[config.mk]
export PLATFORM = asap7
export DESIGN_NAME = ll_rd_req_intf
export DESIGN_NICKNAME = d
export VERILOG_FILES = /design/src/rtl/ll_pkg.sv /design/src/rtl/ll_rd_req_fifo.sv /design/src/rtl/ll_rd_req_intf.sv
export SDC_FILE = /design/constraint.sdc
export NUM_CORES = 1
export LEC_CHECK = 0
export ABC_AREA = 1
export BUFFER_PORTS_ARGS = -buffer_cell BUFx2_ASAP7_75t_R
export CAP_MARGIN = 20
export CELL_PAD_IN_SITES_DETAIL_PLACEMENT = 0
export CELL_PAD_IN_SITES_GLOBAL_PLACEMENT = 1
export CORE_ASPECT_RATIO = 0.6
export CORE_MARGIN = 2
export CORE_UTILIZATION = 40
export CORNER = TC
export CTS_CLUSTER_DIAMETER = 50
export DETAILED_ROUTE_END_ITERATION = 8
export PLACE_DENSITY = 0.71
export SYNTH_ARGS = -nofsm -noshare
export SYNTH_HDL_FRONTEND = slang
export SYNTH_SLANG_ARGS = --single-unit
[constraint.sdc]
# times in ps, capacitances in fF
create_clock -name clk -period 655 [get_ports clk]
set_clock_uncertainty 5 [all_clocks]
set_input_delay 98.25 -clock clk [delete_from_list [all_inputs] [get_ports clk]]
set_output_delay 98.25 -clock clk [all_outputs]
set_load 2 [all_outputs]
[src/rtl/ll_pkg.sv]
// Shared types for the linked-list read request front end.
// Optional build macro used by the users of this package: LL_RD_TIMEOUT_EN.
package ll_pkg;

    localparam int unsigned PTR_WD     = 4;
    localparam int unsigned WR_DATA_WD = 8;

    // One buffered host request: pop flag plus node position.
    typedef struct packed {
        logic              pop;
        logic [PTR_WD-1:0] pos;
    } rd_req_entry_t;

    typedef enum logic [1:0] {
        StIdle,
        StIssue,
        StResp
    } t_rd_req_st;

endpackage

[src/rtl/ll_rd_req_fifo.sv]
// Small synchronous FIFO for host read requests. Pointers carry one extra
// wrap bit so full and empty are told apart by the MSB.
module ll_rd_req_fifo #(
    parameter int unsigned Width = 5,
    parameter int unsigned Depth = 4
) (
    input  logic             clk,
    input  logic             reset_n,
    input  logic             wr_en_i,
    input  logic [Width-1:0] wr_data_i,
    input  logic             rd_en_i,
    output logic [Width-1:0] rd_data_o,
    output logic             empty_o,
    output logic             full_nxt_o
);

    localparam int unsigned AddrW = $clog2(Depth);

    logic [AddrW:0]   wr_ptr_q, wr_ptr_d;
    logic [AddrW:0]   rd_ptr_q, rd_ptr_d;
    logic [Width-1:0] mem_q [Depth];
    logic             full, wr_fire, rd_fire;

    assign empty_o   = (wr_ptr_q == rd_ptr_q);
    assign full      = (wr_ptr_q[AddrW] != rd_ptr_q[AddrW]) &&
                       (wr_ptr_q[AddrW-1:0] == rd_ptr_q[AddrW-1:0]);
    assign wr_fire   = wr_en_i && !full;
    assign rd_fire   = rd_en_i && !empty_o;
    assign rd_data_o = mem_q[rd_ptr_q[AddrW-1:0]];

    // Next pointers, and the full flag they imply, so the owner can register ready.
    always_comb begin
        wr_ptr_d   = wr_ptr_q + {{AddrW{1'b0}}, wr_fire};
        rd_ptr_d   = rd_ptr_q + {{AddrW{1'b0}}, rd_fire};
        full_nxt_o = (wr_ptr_d[AddrW] != rd_ptr_d[AddrW]) &&
                     (wr_ptr_d[AddrW-1:0] == rd_ptr_d[AddrW-1:0]);
    end

    // Pointer state; synchronous active-low reset empties the FIFO.
    always_ff @(posedge clk) begin
        if (!reset_n) begin
            wr_ptr_q <= '0;
            rd_ptr_q <= '0;
        end else begin
            wr_ptr_q <= wr_ptr_d;
            rd_ptr_q <= rd_ptr_d;
        end
    end

    // Storage needs no reset; only entries between the pointers are ever read.
    always_ff @(posedge clk) begin
        if (wr_fire) begin
            mem_q[wr_ptr_q[AddrW-1:0]] <= wr_data_i;
        end
    end

endmodule

[src/rtl/ll_rd_req_intf.sv]
// Host-facing read front end of the linked-list engine: buffers requests,
// range-checks them against the node count, issues one at a time to the read
// controller and returns data or an error on a valid/ready response channel.
// Optional build macro: LL_RD_TIMEOUT_EN adds an ISSUE-state watchdog.
// The FIFO entry layout comes from ll_pkg, so PTR_WD must equal ll_pkg::PTR_WD.
module ll_rd_req_intf #(
    parameter int unsigned PTR_WD         = ll_pkg::PTR_WD,
    parameter int unsigned WR_DATA_WD     = ll_pkg::WR_DATA_WD,
    parameter int unsigned REQ_FIFO_DEPTH = 4
`ifdef LL_RD_TIMEOUT_EN
    ,
    parameter int unsigned TIMEOUT_CYC    = 64
`endif
) (
    input  logic                  clk,
    input  logic                  reset_n,
    input  logic                  host_rd_req_vld,
    output logic                  host_rd_req_rdy,
    input  logic                  host_rd_req_pop,
    input  logic [PTR_WD-1:0]     host_rd_req_pos,
    output logic                  host_rd_resp_vld,
    input  logic                  host_rd_resp_rdy,
    output logic [WR_DATA_WD-1:0] host_rd_resp_data,
    output logic                  host_rd_resp_err,
    input  logic [PTR_WD:0]       ll_node_cnt,
    output logic                  rd_req_vld,
    output logic                  rd_req_pop,
    output logic [PTR_WD-1:0]     rd_node_at_pos,
    input  logic                  rd_ctrl_ready,
    input  logic                  rd_data_out_vld,
    input  logic [WR_DATA_WD-1:0] rd_data_out
);
    import ll_pkg::*;

    t_rd_req_st            state_q, state_d;
    rd_req_entry_t         wr_entry, head;
    logic                  fifo_wr, fifo_rd, fifo_empty, fifo_full_nxt;
    logic                  head_err;
    logic                  rdy_q;
    logic                  resp_vld_q, resp_vld_d;
    logic                  resp_err_q, resp_err_d;
    logic [WR_DATA_WD-1:0] resp_data_q, resp_data_d;
    logic                  req_vld_q, req_vld_d;
    logic                  req_pop_q, req_pop_d;
    logic [PTR_WD-1:0]     req_pos_q, req_pos_d;

`ifdef LL_RD_TIMEOUT_EN
    localparam int unsigned TmoW = (TIMEOUT_CYC > 1) ? $clog2(TIMEOUT_CYC) : 1;
    logic [TmoW-1:0] tmo_cnt_q, tmo_cnt_d;
    logic            tmo_hit;
    assign tmo_hit = (tmo_cnt_q == TmoW'(TIMEOUT_CYC - 1));
`endif

    assign wr_entry.pop = host_rd_req_pop;
    assign wr_entry.pos = host_rd_req_pos;
    assign fifo_wr      = host_rd_req_vld && rdy_q;

    ll_rd_req_fifo #(
        .Width ($bits(rd_req_entry_t)),
        .Depth (REQ_FIFO_DEPTH)
    ) u_req_fifo (
        .clk        (clk),
        .reset_n    (reset_n),
        .wr_en_i    (fifo_wr),
        .wr_data_i  (wr_entry),
        .rd_en_i    (fifo_rd),
        .rd_data_o  (head),
        .empty_o    (fifo_empty),
        .full_nxt_o (fifo_full_nxt)
    );

    // Reject positions past the list end and pops from an empty list.
    assign head_err = ({1'b0, head.pos} >= ll_node_cnt) ||
                      (head.pop && (ll_node_cnt == '0));

    // Next-state and registered-output decode for the request FSM.
    always_comb begin
        state_d     = state_q;
        fifo_rd     = 1'b0;
        resp_vld_d  = resp_vld_q;
        resp_err_d  = resp_err_q;
        resp_data_d = resp_data_q;
        req_vld_d   = req_vld_q;
        req_pop_d   = req_pop_q;
        req_pos_d   = req_pos_q;
`ifdef LL_RD_TIMEOUT_EN
        tmo_cnt_d   = tmo_cnt_q;
`endif
        unique case (state_q)
            StIdle: begin
                if (!fifo_empty && rd_ctrl_ready) begin
                    fifo_rd = 1'b1;
                    if (head_err) begin
                        resp_vld_d  = 1'b1;
                        resp_err_d  = 1'b1;
                        resp_data_d = '0;
                        state_d     = StResp;
                    end else begin
                        req_vld_d = 1'b1;
                        req_pop_d = head.pop;
                        req_pos_d = head.pos;
`ifdef LL_RD_TIMEOUT_EN
                        tmo_cnt_d = '0;
`endif
                        state_d   = StIssue;
                    end
                end
            end
            StIssue: begin
`ifdef LL_RD_TIMEOUT_EN
                tmo_cnt_d = tmo_cnt_q + 1'b1;
`endif
                if (rd_data_out_vld) begin
                    resp_vld_d  = 1'b1;
                    resp_err_d  = 1'b0;
                    resp_data_d = rd_data_out;
                    req_vld_d   = 1'b0;
                    req_pop_d   = 1'b0;
                    req_pos_d   = '0;
                    state_d     = StResp;
                end
`ifdef LL_RD_TIMEOUT_EN
                else if (tmo_hit) begin
                    resp_vld_d  = 1'b1;
                    resp_err_d  = 1'b1;
                    resp_data_d = '0;
                    req_vld_d   = 1'b0;
                    req_pop_d   = 1'b0;
                    req_pos_d   = '0;
                    state_d     = StResp;
                end
`endif
            end
            StResp: begin
                if (host_rd_resp_rdy) begin
                    resp_vld_d  = 1'b0;
                    resp_err_d  = 1'b0;
                    resp_data_d = '0;
                    state_d     = StIdle;
                end
            end
            default: state_d = StIdle;
        endcase
    end

    // State and output registers; reset drops any in-flight request silently.
    always_ff @(posedge clk) begin
        if (!reset_n) begin
            state_q     <= StIdle;
            rdy_q       <= 1'b0;
            resp_vld_q  <= 1'b0;
            resp_err_q  <= 1'b0;
            resp_data_q <= '0;
            req_vld_q   <= 1'b0;
            req_pop_q   <= 1'b0;
            req_pos_q   <= '0;
`ifdef LL_RD_TIMEOUT_EN
            tmo_cnt_q   <= '0;
`endif
        end else begin
            state_q     <= state_d;
            rdy_q       <= !fifo_full_nxt;
            resp_vld_q  <= resp_vld_d;
            resp_err_q  <= resp_err_d;
            resp_data_q <= resp_data_d;
            req_vld_q   <= req_vld_d;
            req_pop_q   <= req_pop_d;
            req_pos_q   <= req_pos_d;
`ifdef LL_RD_TIMEOUT_EN
            tmo_cnt_q   <= tmo_cnt_d;
`endif
        end
    end

    assign host_rd_req_rdy   = rdy_q;
    assign host_rd_resp_vld  = resp_vld_q;
    assign host_rd_resp_err  = resp_err_q;
    assign host_rd_resp_data = resp_data_q;
    assign rd_req_vld        = req_vld_q;
    assign rd_req_pop        = req_pop_q;
    assign rd_node_at_pos    = req_pos_q;

endmodule

==> run_summary.xml, run 1 <==
<?xml version="1.0" encoding="UTF-8"?>
<metrics>
  <group name="synthesis">
    <metric name="yosys-top-cells-area" unit="">DFFHQNx1_ASAP7_75t_R, AOI21x1_ASAP7_75t_R, NOR2x1_ASAP7_75t_R</metric>
    <metric name="ys_ff_latch" unit="">45</metric>
    <metric name="syn-cell-area" unit="um^2">40.65</metric>
    <metric name="ys_types" unit="">27</metric>
    <metric name="synth-seq-area-share" unit="%">32.28</metric>
    <metric name="synth_area_leader_cell" unit="">DFFHQNx1_ASAP7_75t_R</metric>
    <metric name="post_synth_fa_ha_maj_area_fraction" unit="%">0</metric>
    <metric name="fraction_of_registers_with_async_set_reset" unit="%">0</metric>
    <metric name="syn-num-nets" unit="">351</metric>
    <metric name="top_flip_flop_cell_by_instance_count_after_synthesis" unit="">DFFHQNx1_ASAP7_75t_R</metric>
    <metric name="fraction_of_synthesized_cell_area_in_xor_and_xnor_cells" unit="%">4.448</metric>
    <metric name="synth-compound-area-share" unit="%">27.44</metric>
    <metric name="synth_comb_area_leader" unit="">compound AO/OA/AOI/OAI gates</metric>
    <metric name="simple_gate_portion_of_the_synthesized_area" unit="%">27.37</metric>
    <metric name="synth.yosys.warnings" unit="">1</metric>
    <metric name="synthesis.instances" unit="">327</metric>
    <metric name="mean_instance_size_in_the_synthesized_netlist" unit="um^2">0.1243</metric>
    <metric name="synthTopCellsByCount" unit="">DFFHQNx1_ASAP7_75t_R, NOR2x1_ASAP7_75t_R, INVx1_ASAP7_75t_R, AOI21x1_ASAP7_75t_R, NAND2x1_ASAP7_75t_R</metric>
    <metric name="synth_largest_type_area_fraction" unit="%">32.28</metric>
  </group>
  <group name="placed_design">
    <metric name="count_of_buffers_inserted_at_the_top_level_ports" unit="">40</metric>
    <metric name="post-place-cells" unit="">414</metric>
    <metric name="place_congestion" unit="">0.5334</metric>
    <metric name="detailed_place_hpwl" unit="um">634.6</metric>
  </group>
  <group name="timing">
    <metric name="grt_setup_unrepaired" unit="">false</metric>
    <metric name="timing_hold_violations_final" unit="">0</metric>
    <metric name="worst_slew_pin_slew" unit="ps">268.6</metric>
    <metric name="min_period" unit="ps">438.5</metric>
    <metric name="achievable-frequency" unit="MHz">2281</metric>
    <metric name="finalMaxSlewViolations" unit="">0</metric>
    <metric name="finalSetupViolCount" unit="">0</metric>
    <metric name="setup_tns" unit="ps">0</metric>
    <metric name="final_min_period_over_clock_period" unit="%">66.95</metric>
    <metric name="max-slew-margin-rel" unit="%">16.05</metric>
  </group>
  <group name="setup_path">
    <metric name="arrival" unit="ps">485</metric>
    <metric name="setup.reg_to_reg.worst_slack" unit="ps">217</metric>
    <metric name="worst_path_required" unit="ps">701</metric>
    <metric name="critical_path.reg2reg.endpoint" unit="">host_rd_resp_data[3]</metric>
    <metric name="rr_startpoint" unit="">u_req_fifo.rd_ptr_q[1]</metric>
    <metric name="critical_path_class" unit="">reg2reg</metric>
    <metric name="end_kind" unit="">register</metric>
    <metric name="depth_of_the_worst_register_to_register_path" unit="">8</metric>
    <metric name="startpoint_type" unit="">register</metric>
    <metric name="crit_path_max_fanout" unit="">14</metric>
  </group>
  <group name="grt">
    <metric name="gr-max-usage-layer" unit="">M2</metric>
    <metric name="grt.m2_usage" unit="%">13.03</metric>
    <metric name="m4_usage" unit="%">2.004</metric>
    <metric name="wire_length_of_the_first_global_routing_pass" unit="um">1257</metric>
    <metric name="global_router_s_overall_resource_usage" unit="%">4.967</metric>
    <metric name="globalRoutem3Util" unit="%">8.007</metric>
    <metric name="grt_max_degree" unit="">23</metric>
    <metric name="overflow" unit="">0</metric>
    <metric name="vias_in_the_first_global_route" unit="">2487</metric>
  </group>
  <group name="drt">
    <metric name="wl_m3" unit="um">315</metric>
    <metric name="detailroute.via_count" unit="">2764</metric>
    <metric name="postRouteAntennaNets" unit="">0</metric>
    <metric name="routed_wl" unit="um">789</metric>
    <metric name="route.m4.wl" unit="um">57</metric>
    <metric name="drt_iter0_drc" unit="">39</metric>
    <metric name="routedLengthm2" unit="um">388</metric>
    <metric name="drt_drc_violations_left" unit="">0</metric>
    <metric name="detail_route.vias_per_cell" unit="">6.550</metric>
    <metric name="detail_route.wl_per_cell" unit="um">1.870</metric>
    <metric name="drt_first_pass_iters" unit="">3</metric>
  </group>
  <group name="flow_run">
    <metric name="max-cap-violations" unit="">0</metric>
  </group>
  <group name="layout">
    <metric name="layout-area-overhead-vs-synth" unit="%">11.08</metric>
    <metric name="post_route_cells_drive_above_1_share" unit="%">21.86</metric>
    <metric name="finish.utilization" unit="%">46.09</metric>
    <metric name="diodes" unit="">0</metric>
    <metric name="layout.nets" unit="">389</metric>
    <metric name="final_cell_count_no_fill" unit="">422</metric>
  </group>
  <group name="clock_tree">
    <metric name="cts.repair_timing.setup_buffer_count" unit="">0</metric>
    <metric name="cts_max_path_buffers" unit="">2</metric>
    <metric name="root_buffer" unit="">BUFx4_ASAP7_75t_R</metric>
    <metric name="clkLatencyLatePin" unit="ps">60</metric>
    <metric name="cts-resized-gates" unit="">0</metric>
    <metric name="clkSlewWorstSetupHoldPaths" unit="ps">31</metric>
    <metric name="tritoncts" unit="">done</metric>
    <metric name="cts_inserted_buffers" unit="">5</metric>
    <metric name="cts-hold-fix-buffers" unit="">0</metric>
    <metric name="clock_sink_count" unit="">45</metric>
    <metric name="htreeDepth" unit="">2</metric>
  </group>
  <group name="run_status">
    <metric name="run_status" unit="">finished clean</metric>
  </group>
  <group name="floorplanning">
    <metric name="chipWidth" unit="um">17.01</metric>
    <metric name="start_util" unit="%">41.49</metric>
    <metric name="floorplan.die_area" unit="um^2">200.9</metric>
    <metric name="placement_rows" unit="">28</metric>
    <metric name="floorplan.io_pins" unit="">41</metric>
    <metric name="floorplan.core_area" unit="um^2">97.98</metric>
    <metric name="floorplan.die.height" unit="um">11.81</metric>
  </group>
  <group name="pwr">
    <metric name="max-vdd-ir-drop" unit="V">0.001599</metric>
    <metric name="pwr_density_cell" unit="nW/um^2">7451</metric>
    <metric name="totalPowerFinal" unit="uW">336.5</metric>
    <metric name="static-leakage-power" unit="nW">37.35</metric>
  </group>
  <group name="worst_hold_path">
    <metric name="worst_hold_startpoint" unit="">host_rd_req_pos[1]</metric>
    <metric name="min-delay-path-class" unit="">in2reg</metric>
    <metric name="hold-path-cell-count" unit="">2</metric>
    <metric name="hold_path_end" unit="">u_req_fifo.mem_q[2][1]</metric>
  </group>
</metrics>
[how the worst max path moves through the flow]
stage                            to  slack (ps)                   start
2_1_floorplan       host_rd_req_rdy         342  u_req_fifo.rd_ptr_q[0]
3_3_place_gp   host_rd_resp_data[3]         234  u_req_fifo.rd_ptr_q[1]
3_5_place_dp   host_rd_resp_data[3]         221  u_req_fifo.rd_ptr_q[1]
4_1_cts        host_rd_resp_data[3]         216  u_req_fifo.rd_ptr_q[1]
5_1_grt        host_rd_resp_data[4]         199  u_req_fifo.rd_ptr_q[1]
6_report       host_rd_resp_data[3]         217  u_req_fifo.rd_ptr_q[1]
[flip-flops by register name (all words and copies together), names as in the netlist]
name	count
rd_node_at_pos	4
host_rd_resp_vld	1
host_rd_resp_err	1
rd_req_vld	1
u_req_fifo.wr_ptr_q	3
host_rd_req_rdy	1
u_req_fifo.mem_q	20
host_rd_resp_data	8
u_req_fifo.rd_ptr_q	3
rd_req_pop	1
state_q	2
[per-stage QoR]
step           setup slack (ps)  hold WS [ps]  area (um^2)
2_1_floorplan             342.1         53.00        40.65
3_3_place_gp              234.4         55.09        44.02
3_5_place_dp              221.5         55.18        44.02
4_1_cts                   216.0         55.79        45.15
5_1_grt                   198.7         54.01        45.15
6_report                  216.5         55.35        45.15
[cell families after synthesis]
group                  count (synthesis)
AND/OR/NAND/NOR                      113
AO/OA/AOI/OAI                        101
buffers and inverters                 57
flip-flops                            45
XOR/XNOR                              11
[power breakdown]
group	switching, mW	internal, mW
Clock	0.0287	0.0324
Sequential	0.0148	0.111
Combinational	0.0959	0.0533
[area by class of cell]
class	count	area (um^2)
Clock inverter	1	0.07290
Timing Repair Buffer	41	3.003
Sequential cell	45	13.12
Tap cell	56	1.633
Fill cell	565	52.82
Multi-Input combinational cell	225	24.09
Inverter	47	2.172
Clock buffer	7	1.064
[layer usage]
| layer | vias up | part of all wire (%) |
|---|---|---|
| M1 | 1115 | - |
| M2 | 1486 | 49 |
| M3 | 126 | 40 |
| M4 | 37 | 7.2 |
| M5 | 0 | 3.4 |
| M6 | 0 | 0 |
| M7 | - | 0 |
[placed cells by master, fill, tap and decap left out, types with 2 or more instances in the layout]
cell | netlist | routed
INVx1_ASAP7_75t_R | 43 | 43
INVx2_ASAP7_75t_R | 2 | 2
NOR2x2_ASAP7_75t_R | 7 | 7
AO21x1_ASAP7_75t_R | 26 | 26
XOR2x2_ASAP7_75t_R | 7 | 7
XNOR2x1_ASAP7_75t_R | 2 | 2
AND3x1_ASAP7_75t_R | 12 | 12
BUFx4_ASAP7_75t_R | 0 | 5
NAND3x1_ASAP7_75t_R | 2 | 2
AND2x2_ASAP7_75t_R | 5 | 5
OAI21x1_ASAP7_75t_R | 30 | 30
NAND2x2_ASAP7_75t_R | 2 | 2
INVx4_ASAP7_75t_R | 2 | 2
NOR3x1_ASAP7_75t_R | 5 | 5
AOI21x1_ASAP7_75t_R | 40 | 40
OA21x2_ASAP7_75t_R | 3 | 3
NOR2x1_ASAP7_75t_R | 45 | 45
NAND2x1_ASAP7_75t_R | 34 | 34
DFFHQNx1_ASAP7_75t_R | 45 | 45
BUFx2_ASAP7_75t_R | 5 | 40
[worst max-delay path: stages (launching register included)]
cell,delay [ps]
DFFHQNx1_ASAP7_75t_R,133
XNOR2x2_ASAP7_75t_R,54
NAND2x1_ASAP7_75t_R,11
OAI21x1_ASAP7_75t_R,24
AOI21x1_ASAP7_75t_R,18
NAND3x1_ASAP7_75t_R,72
AOI21x1_ASAP7_75t_R,68
NAND2x1_ASAP7_75t_R,30
AOI21x1_ASAP7_75t_R,13
No activity file was read; power rests on OpenSTA's default activity.
==> run 2, diff against run 1 <==
--- a/config.mk
+++ b/config.mk
@@ -16,7 +16,7 @@
 export CORNER = TC
 export CTS_CLUSTER_DIAMETER = 50
 export DETAILED_ROUTE_END_ITERATION = 8
-export PLACE_DENSITY = 0.71
+export PLACE_DENSITY = 0.74
 export SYNTH_ARGS = -nofsm -noshare
 export SYNTH_HDL_FRONTEND = slang
 export SYNTH_SLANG_ARGS = --single-unit
==> constraint.sdc (replaced) <==
# times in ps, capacitances in fF
create_clock -name clk -period 380 [get_ports clk]
set_clock_uncertainty 5 [all_clocks]
set_input_delay 57 -clock clk [delete_from_list [all_inputs] [get_ports clk]]
set_output_delay 57 -clock clk [all_outputs]
set_load 2 [all_outputs]
==> run 2 against run 1 <==
Non-clock buffer count up 5. Utilization rose by 0.76 points. Combinational power is 78% higher. Critical endpoint is now host_rd_resp_data[5]. Cell area increased by 1.6%. First-iteration DRC count is the same. Largest power group unchanged. Global-route usage fell by 0.059 points.
==> run_summary.xml, run 2 (synthesis results as in run 1) <==
<?xml version="1.0" encoding="UTF-8"?>
<metrics>
  <group name="pwr">
    <metric name="p_comb_share" unit="%">44.4</metric>
    <metric name="power.share.sequential" unit="%">36.3</metric>
    <metric name="static-leakage-power" unit="nW">38.94</metric>
    <metric name="pwr_density_cell" unit="nW/um^2">12980</metric>
    <metric name="clkPwrFrac" unit="%">19.3</metric>
    <metric name="swShare" unit="%">40.90</metric>
    <metric name="power.net_switching" unit="uW">243.8</metric>
    <metric name="internal-power" unit="uW">352.2</metric>
    <metric name="max-vdd-ir-drop" unit="V">0.003319</metric>
  </group>
  <group name="worst_hold_path">
    <metric name="min-delay-path-class" unit="">in2reg</metric>
    <metric name="hold-path-cell-count" unit="">2</metric>
    <metric name="worst_hold_startpoint" unit="">host_rd_req_pop</metric>
    <metric name="hold_path_end" unit="">u_req_fifo.mem_q[1][4]</metric>
  </group>
  <group name="clock_tree">
    <metric name="cts_inserted_buffers" unit="">5</metric>
    <metric name="cts-resized-gates" unit="">0</metric>
    <metric name="clkSlewWorstSetupHoldPaths" unit="ps">29</metric>
    <metric name="cts_max_path_buffers" unit="">2</metric>
    <metric name="tritoncts" unit="">done</metric>
    <metric name="clkLatencyLatePin" unit="ps">59</metric>
    <metric name="cts-hold-fix-buffers" unit="">0</metric>
    <metric name="root_buffer" unit="">BUFx4_ASAP7_75t_R</metric>
    <metric name="cts.repair_timing.setup_buffer_count" unit="">0</metric>
    <metric name="clock_sink_count" unit="">45</metric>
    <metric name="htreeDepth" unit="">2</metric>
  </group>
  <group name="timing">
    <metric name="grt_setup_unrepaired" unit="">false</metric>
    <metric name="finalMaxSlewViolations" unit="">0</metric>
    <metric name="achievable-frequency" unit="MHz">2812</metric>
    <metric name="worst_slew_pin_slew" unit="ps">118.8</metric>
    <metric name="min_period" unit="ps">355.6</metric>
    <metric name="timing_hold_violations_final" unit="">0</metric>
    <metric name="setup_tns" unit="ps">0</metric>
    <metric name="worst_slack" unit="ps">24.42</metric>
    <metric name="max-slew-margin-rel" unit="%">62.88</metric>
    <metric name="final_min_period_over_clock_period" unit="%">93.57</metric>
    <metric name="finalSetupViolCount" unit="">0</metric>
  </group>
  <group name="drt">
    <metric name="detailroute.via_count" unit="">2662</metric>
    <metric name="detail_route.vias_per_cell" unit="">6.234</metric>
    <metric name="drt_iter0_drc" unit="">39</metric>
    <metric name="drt_first_pass_iters" unit="">3</metric>
    <metric name="detail_route.wl_per_cell" unit="um">1.775</metric>
    <metric name="routed_wl" unit="um">758</metric>
    <metric name="drt_drc_violations_left" unit="">0</metric>
    <metric name="routedLengthm2" unit="um">359</metric>
    <metric name="wl_m3" unit="um">324</metric>
    <metric name="postRouteAntennaNets" unit="">0</metric>
    <metric name="route.m4.wl" unit="um">47</metric>
  </group>
  <group name="layout">
    <metric name="largest_register_ff_count" unit="">20</metric>
    <metric name="final-seq-area" unit="um^2">13.12</metric>
    <metric name="layout-area-overhead-vs-synth" unit="%">12.91</metric>
    <metric name="diodes" unit="">0</metric>
    <metric name="post_route_cells_drive_above_1_share" unit="%">22.91</metric>
    <metric name="fillCellCount" unit="">522</metric>
    <metric name="multi_input_area" unit="um^2">24.09</metric>
    <metric name="layout.nets" unit="">394</metric>
    <metric name="layout.cells.most_common_list" unit="">NOR2x1_ASAP7_75t_R, DFFHQNx1_ASAP7_75t_R, INVx1_ASAP7_75t_R, AOI21x1_ASAP7_75t_R, BUFx2_ASAP7_75t_R</metric>
  </group>
  <group name="setup_path">
    <metric name="setup.reg_to_reg.worst_slack" unit="ps">24</metric>
    <metric name="depth_of_the_worst_register_to_register_path" unit="">10</metric>
    <metric name="rr_startpoint" unit="">u_req_fifo.rd_ptr_q[0]</metric>
    <metric name="critical_path.reg2reg.endpoint" unit="">host_rd_resp_data[5]</metric>
    <metric name="worst_path_required" unit="ps">420</metric>
    <metric name="crit_path_max_fanout" unit="">10</metric>
    <metric name="arrival" unit="ps">395</metric>
    <metric name="critical_path_class" unit="">reg2reg</metric>
    <metric name="startpoint_type" unit="">register</metric>
    <metric name="end_kind" unit="">register</metric>
  </group>
  <group name="floorplanning">
    <metric name="floorplan.io_pins" unit="">41</metric>
    <metric name="placement_rows" unit="">28</metric>
    <metric name="chipWidth" unit="um">17.01</metric>
    <metric name="floorplan.die.height" unit="um">11.81</metric>
    <metric name="start_util" unit="%">41.49</metric>
    <metric name="floorplan.core_area" unit="um^2">97.98</metric>
    <metric name="floorplan.die_area" unit="um^2">200.9</metric>
  </group>
  <group name="grt">
    <metric name="overflow" unit="">0</metric>
    <metric name="wire_length_of_the_first_global_routing_pass" unit="um">1258</metric>
    <metric name="grt_max_degree" unit="">16</metric>
    <metric name="vias_in_the_first_global_route" unit="">2560</metric>
    <metric name="global_router_s_overall_resource_usage" unit="%">4.908</metric>
  </group>
  <group name="placed_design">
    <metric name="post-place-ws" unit="ps">22.79</metric>
    <metric name="detailed_place_hpwl" unit="um">623.5</metric>
    <metric name="place_congestion" unit="">0.5456</metric>
    <metric name="count_of_buffers_inserted_at_the_top_level_ports" unit="">40</metric>
  </group>
  <group name="flow_run">
    <metric name="max-cap-violations" unit="">0</metric>
  </group>
  <group name="run_status">
    <metric name="run_status" unit="">finished clean</metric>
  </group>
</metrics>
==> run 2: critical path: stages, from the launching register on <==
cell	delay, ps
DFFHQNx1_ASAP7_75t_R	100
INVx4_ASAP7_75t_R	34
NOR2x1_ASAP7_75t_R	24
NOR2x1_ASAP7_75t_R	18
OAI21x1_ASAP7_75t_R	19
NOR2x1_ASAP7_75t_R	19
NOR2x2_ASAP7_75t_R	16
OAI21x1_ASAP7_75t_R	19
AOI21x1_ASAP7_75t_R	48
NAND2x1_ASAP7_75t_R	20
AOI21x1_ASAP7_75t_R	15
==> run 2: metal layers <==
metal,share of wire (%),vias to the layer above,GRT usage [%]
M6,0,0,0
M3,43,96,8.821
M7,0,-,0
M1,-,1127,-
M5,3.6,0,1.287
M2,47,1404,11.85
M4,6.2,35,2.004
==> run 2: how the worst max path moves through the flow <==
stage | start | to | slack, ps | cells after the start
3_3_place_gp | u_req_fifo.rd_ptr_q[0] | state_q[0] | 28 | 8
2_1_floorplan | u_req_fifo.rd_ptr_q[0] | host_rd_req_rdy | 67 | 9
4_1_cts | u_req_fifo.rd_ptr_q[0] | host_rd_resp_data[5] | 23 | 10
3_5_place_dp | u_req_fifo.rd_ptr_q[0] | host_rd_resp_data[5] | 23 | 10
6_report | u_req_fifo.rd_ptr_q[0] | host_rd_resp_data[5] | 24 | 10
5_1_grt | u_req_fifo.rd_ptr_q[0] | host_rd_resp_data[5] | 7 | 10
==> run 2: stage by stage <==
stage	area [um^2]	utilization (%)	cells	hold WS, ps	total power, mW
floorplan	40.65	-	327	53.00	0.4558
global placement	44.63	45.55	419	55.33	0.4897
detailed placement	44.63	45.55	419	55.50	0.4889
CTS	45.90	46.85	427	14.29	0.5993
global route	45.90	46.85	427	11.57	0.6196
finish	45.90	46.85	427	14.76	0.5960
==> run 2: power groups by stage <==
| stage | sequential, mW | combinational [mW] | clock, mW |
|---|---|---|---|
| 5_1_grt | 0.219 | 0.280 | 0.121 |
| 3_3_place_gp | 0.223 | 0.266 | 0 |
| 2_1_floorplan | 0.220 | 0.236 | 0 |
| 3_5_place_dp | 0.223 | 0.266 | 0 |
| 6_report | 0.216 | 0.265 | 0.115 |
| 4_1_cts | 0.217 | 0.267 | 0.116 |
==> run 2: cell type report <==
class / instances / share of cell area, %
well taps: 56 / 3.558
inverters: 47 / 4.733
clock buffers: 7 / 2.510
repair buffers: 46 / 7.878
flip-flops and latches: 45 / 28.59
clock inverters: 1 / 0.2541
multi-input cells: 225 / 52.48
==> run 3, diff against run 2 <==
--- a/config.mk
+++ b/config.mk
@@ -14,8 +14,9 @@
 export CORE_MARGIN = 2
 export CORE_UTILIZATION = 40
 export CORNER = TC
-export CTS_CLUSTER_DIAMETER = 50
+export CTS_CLUSTER_DIAMETER = 30
 export DETAILED_ROUTE_END_ITERATION = 8
+export GPL_TIMING_DRIVEN = 0
 export PLACE_DENSITY = 0.74
 export SYNTH_ARGS = -nofsm -noshare
 export SYNTH_HDL_FRONTEND = slang
==> run 3 against run 2 <==
Maximum frequency increased by 4.2%. Critical endpoint is now host_rd_resp_data[0]. Sequential share of layout area barely moved. Global-route usage hardly changed. Clock power down 32%. Critical path depth stayed put. Highest routed layer unchanged.
==> run_summary.xml, run 3 (synthesis results as in run 1) <==
<?xml version="1.0" encoding="UTF-8"?>
<metrics>
  <group name="timing">
    <metric name="final_min_period_over_clock_period" unit="%">89.81</metric>
    <metric name="grt_setup_unrepaired" unit="">false</metric>
    <metric name="timing_hold_violations_final" unit="">0</metric>
    <metric name="achievable-frequency" unit="MHz">2930</metric>
    <metric name="finalSetupViolCount" unit="">0</metric>
    <metric name="worst_slew_pin_slew" unit="ps">92.31</metric>
    <metric name="finalMaxSlewViolations" unit="">0</metric>
    <metric name="min_period" unit="ps">341.3</metric>
    <metric name="setup_tns" unit="ps">0</metric>
    <metric name="max-slew-margin-rel" unit="%">71.15</metric>
  </group>
  <group name="floorplanning">
    <metric name="floorplan.die.height" unit="um">11.81</metric>
    <metric name="placement_rows" unit="">28</metric>
    <metric name="floorplan.io_pins" unit="">41</metric>
    <metric name="floorplan.core_area" unit="um^2">97.98</metric>
    <metric name="floorplan.die_area" unit="um^2">200.9</metric>
    <metric name="start_util" unit="%">41.49</metric>
    <metric name="chipWidth" unit="um">17.01</metric>
  </group>
  <group name="setup_path">
    <metric name="critical_path.reg2reg.endpoint" unit="">host_rd_resp_data[0]</metric>
    <metric name="startpoint_type" unit="">register</metric>
    <metric name="worst_path_required" unit="ps">420</metric>
    <metric name="end_kind" unit="">register</metric>
    <metric name="crit_path_max_fanout" unit="">10</metric>
    <metric name="critical_path_class" unit="">reg2reg</metric>
    <metric name="depth_of_the_worst_register_to_register_path" unit="">10</metric>
    <metric name="arrival" unit="ps">381</metric>
    <metric name="rr_startpoint" unit="">u_req_fifo.rd_ptr_q[0]</metric>
    <metric name="setup.reg_to_reg.worst_slack" unit="ps">39</metric>
  </group>
  <group name="clock_tree">
    <metric name="cts_max_path_buffers" unit="">2</metric>
    <metric name="htreeDepth" unit="">2</metric>
    <metric name="cts.repair_timing.setup_buffer_count" unit="">0</metric>
    <metric name="root_buffer" unit="">BUFx4_ASAP7_75t_R</metric>
    <metric name="cts-resized-gates" unit="">0</metric>
    <metric name="clkLatencyLatePin" unit="ps">59</metric>
    <metric name="cts_inserted_buffers" unit="">5</metric>
    <metric name="cts-hold-fix-buffers" unit="">0</metric>
    <metric name="clkSlewWorstSetupHoldPaths" unit="ps">29</metric>
    <metric name="tritoncts" unit="">done</metric>
    <metric name="clock_sink_count" unit="">45</metric>
  </group>
  <group name="placed_design">
    <metric name="place_congestion" unit="">0.5392</metric>
    <metric name="detailed_place_hpwl" unit="um">639.2</metric>
    <metric name="count_of_buffers_inserted_at_the_top_level_ports" unit="">40</metric>
  </group>
  <group name="drt">
    <metric name="detailroute.via_count" unit="">2672</metric>
    <metric name="drt_iter0_drc" unit="">59</metric>
    <metric name="postRouteAntennaNets" unit="">0</metric>
    <metric name="drt_drc_violations_left" unit="">0</metric>
    <metric name="detail_route.wl_per_cell" unit="um">1.796</metric>
    <metric name="drt_first_pass_iters" unit="">4</metric>
    <metric name="routed_wl" unit="um">774</metric>
    <metric name="detail_route.vias_per_cell" unit="">6.200</metric>
  </group>
  <group name="layout">
    <metric name="most_common_library_cell_in_the_layout_ignoring_fill_and_taps" unit="">BUFx2_ASAP7_75t_R</metric>
    <metric name="fillCellCount" unit="">526</metric>
    <metric name="layout-area-overhead-vs-synth" unit="%">13.06</metric>
    <metric name="finish.utilization" unit="%">46.90</metric>
    <metric name="layout.nets" unit="">398</metric>
    <metric name="layout.cells.most_common_list" unit="">BUFx2_ASAP7_75t_R, NOR2x1_ASAP7_75t_R, DFFHQNx1_ASAP7_75t_R, INVx1_ASAP7_75t_R, AOI21x1_ASAP7_75t_R</metric>
    <metric name="largest_register_ff_count" unit="">20</metric>
    <metric name="diodes" unit="">0</metric>
    <metric name="post_route_cells_drive_above_1_share" unit="%">23.73</metric>
  </group>
  <group name="run_status">
    <metric name="run_status" unit="">finished clean</metric>
  </group>
  <group name="pwr">
    <metric name="pwr_density_cell" unit="nW/um^2">12310</metric>
    <metric name="max-vdd-ir-drop" unit="V">0.002845</metric>
    <metric name="static-leakage-power" unit="nW">39.34</metric>
  </group>
  <group name="worst_hold_path">
    <metric name="hold-path-cell-count" unit="">2</metric>
    <metric name="worst_hold_startpoint" unit="">host_rd_req_pos[2]</metric>
    <metric name="min-delay-path-class" unit="">in2reg</metric>
    <metric name="hold_path_end" unit="">u_req_fifo.mem_q[0][2]</metric>
  </group>
  <group name="grt">
    <metric name="overflow" unit="">0</metric>
    <metric name="vias_in_the_first_global_route" unit="">2489</metric>
    <metric name="grt_max_degree" unit="">15</metric>
    <metric name="wire_length_of_the_first_global_routing_pass" unit="um">1237</metric>
    <metric name="global_router_s_overall_resource_usage" unit="%">4.872</metric>
  </group>
  <group name="flow_run">
    <metric name="max-cap-violations" unit="">0</metric>
  </group>
</metrics>
-- run 3: cell count changes in the layout (fill, tap and decap cells not counted) --
cell | before | now
INVx3_ASAP7_75t_R | 0 | 1
BUFx12f_ASAP7_75t_R | 0 | 2
INVx6_ASAP7_75t_R | 1 | 0
BUFx24_ASAP7_75t_R | 1 | 0
BUFx10_ASAP7_75t_R | 1 | 0
BUFx2_ASAP7_75t_R | 40 | 46
INVx5_ASAP7_75t_R | 0 | 1
BUFx3_ASAP7_75t_R | 3 | 1
BUFx6f_ASAP7_75t_R | 3 | 2
-- run 3: worst max path at each step --
stage,slack [ps],startpoint,depth (start not counted),endpoint
5_1_grt,20,u_req_fifo.rd_ptr_q[0],10,host_rd_resp_data[6]
3_3_place_gp,41,u_req_fifo.rd_ptr_q[0],10,host_rd_resp_data[0]
4_1_cts,38,u_req_fifo.rd_ptr_q[0],10,host_rd_resp_data[0]
6_report,39,u_req_fifo.rd_ptr_q[0],10,host_rd_resp_data[0]
2_1_floorplan,67,u_req_fifo.rd_ptr_q[0],9,host_rd_req_rdy
3_5_place_dp,39,u_req_fifo.rd_ptr_q[0],10,host_rd_resp_data[0]
-- run 3: through the flow --
stage	hold WS [ps]	cell area (um^2)	std cells	power, mW	setup slack (ps)
after detailed placement	54.34	45.20	423	0.4954	39.13
after CTS	14.71	45.96	431	0.5697	37.57
after floorplan	53.00	40.65	327	0.4558	67.12
after global routing	13.34	45.96	431	0.5891	19.99
final	14.95	45.96	431	0.5658	38.72
after global placement	55.84	45.20	423	0.4945	41.37
-- run 3: layout make-up --
| cell class | count | area (um^2) | area share (%) |
|---|---|---|---|
| plain buffers | 10 | 1.268 | 2.760 |
| clock buffers | 6 | 0.5832 | 1.269 |
| clock inverters | 2 | 0.1750 | 0.3807 |
| inverters | 47 | 2.172 | 4.727 |
| multi-input cells | 225 | 24.09 | 52.41 |
| flip-flops and latches | 45 | 13.12 | 28.55 |
| well taps | 56 | 1.633 | 3.553 |
| repair buffers | 40 | 2.916 | 6.345 |
-- run 3: report_power, final --
group	switching [mW]	internal [mW]
logic	0.169	0.102
clock network	0.0488	0.0293
registers	0.0247	0.192
-- run 3: worst max-delay path: stages, from the launching register on --
cell and delay (ps):
DFFHQNx1_ASAP7_75t_R 86, INVx4_ASAP7_75t_R 30, NOR2x1_ASAP7_75t_R 23, NOR2x1_ASAP7_75t_R 18, OAI21x1_ASAP7_75t_R 19, NOR2x1_ASAP7_75t_R 20, NOR2x2_ASAP7_75t_R 16, OAI21x1_ASAP7_75t_R 20
AOI21x1_ASAP7_75t_R 49, NAND2x1_ASAP7_75t_R 19, AOI21x1_ASAP7_75t_R 16
-- run 3: layer usage --
metal,GRT usage [%],routed length (um),vias to the layer above
M1,-,-,1135
M2,12.38,378,1417
M3,8.053,313,84
M4,2.004,49,36
M5,1.474,32,0
M6,0,0,0
M7,0,0,-
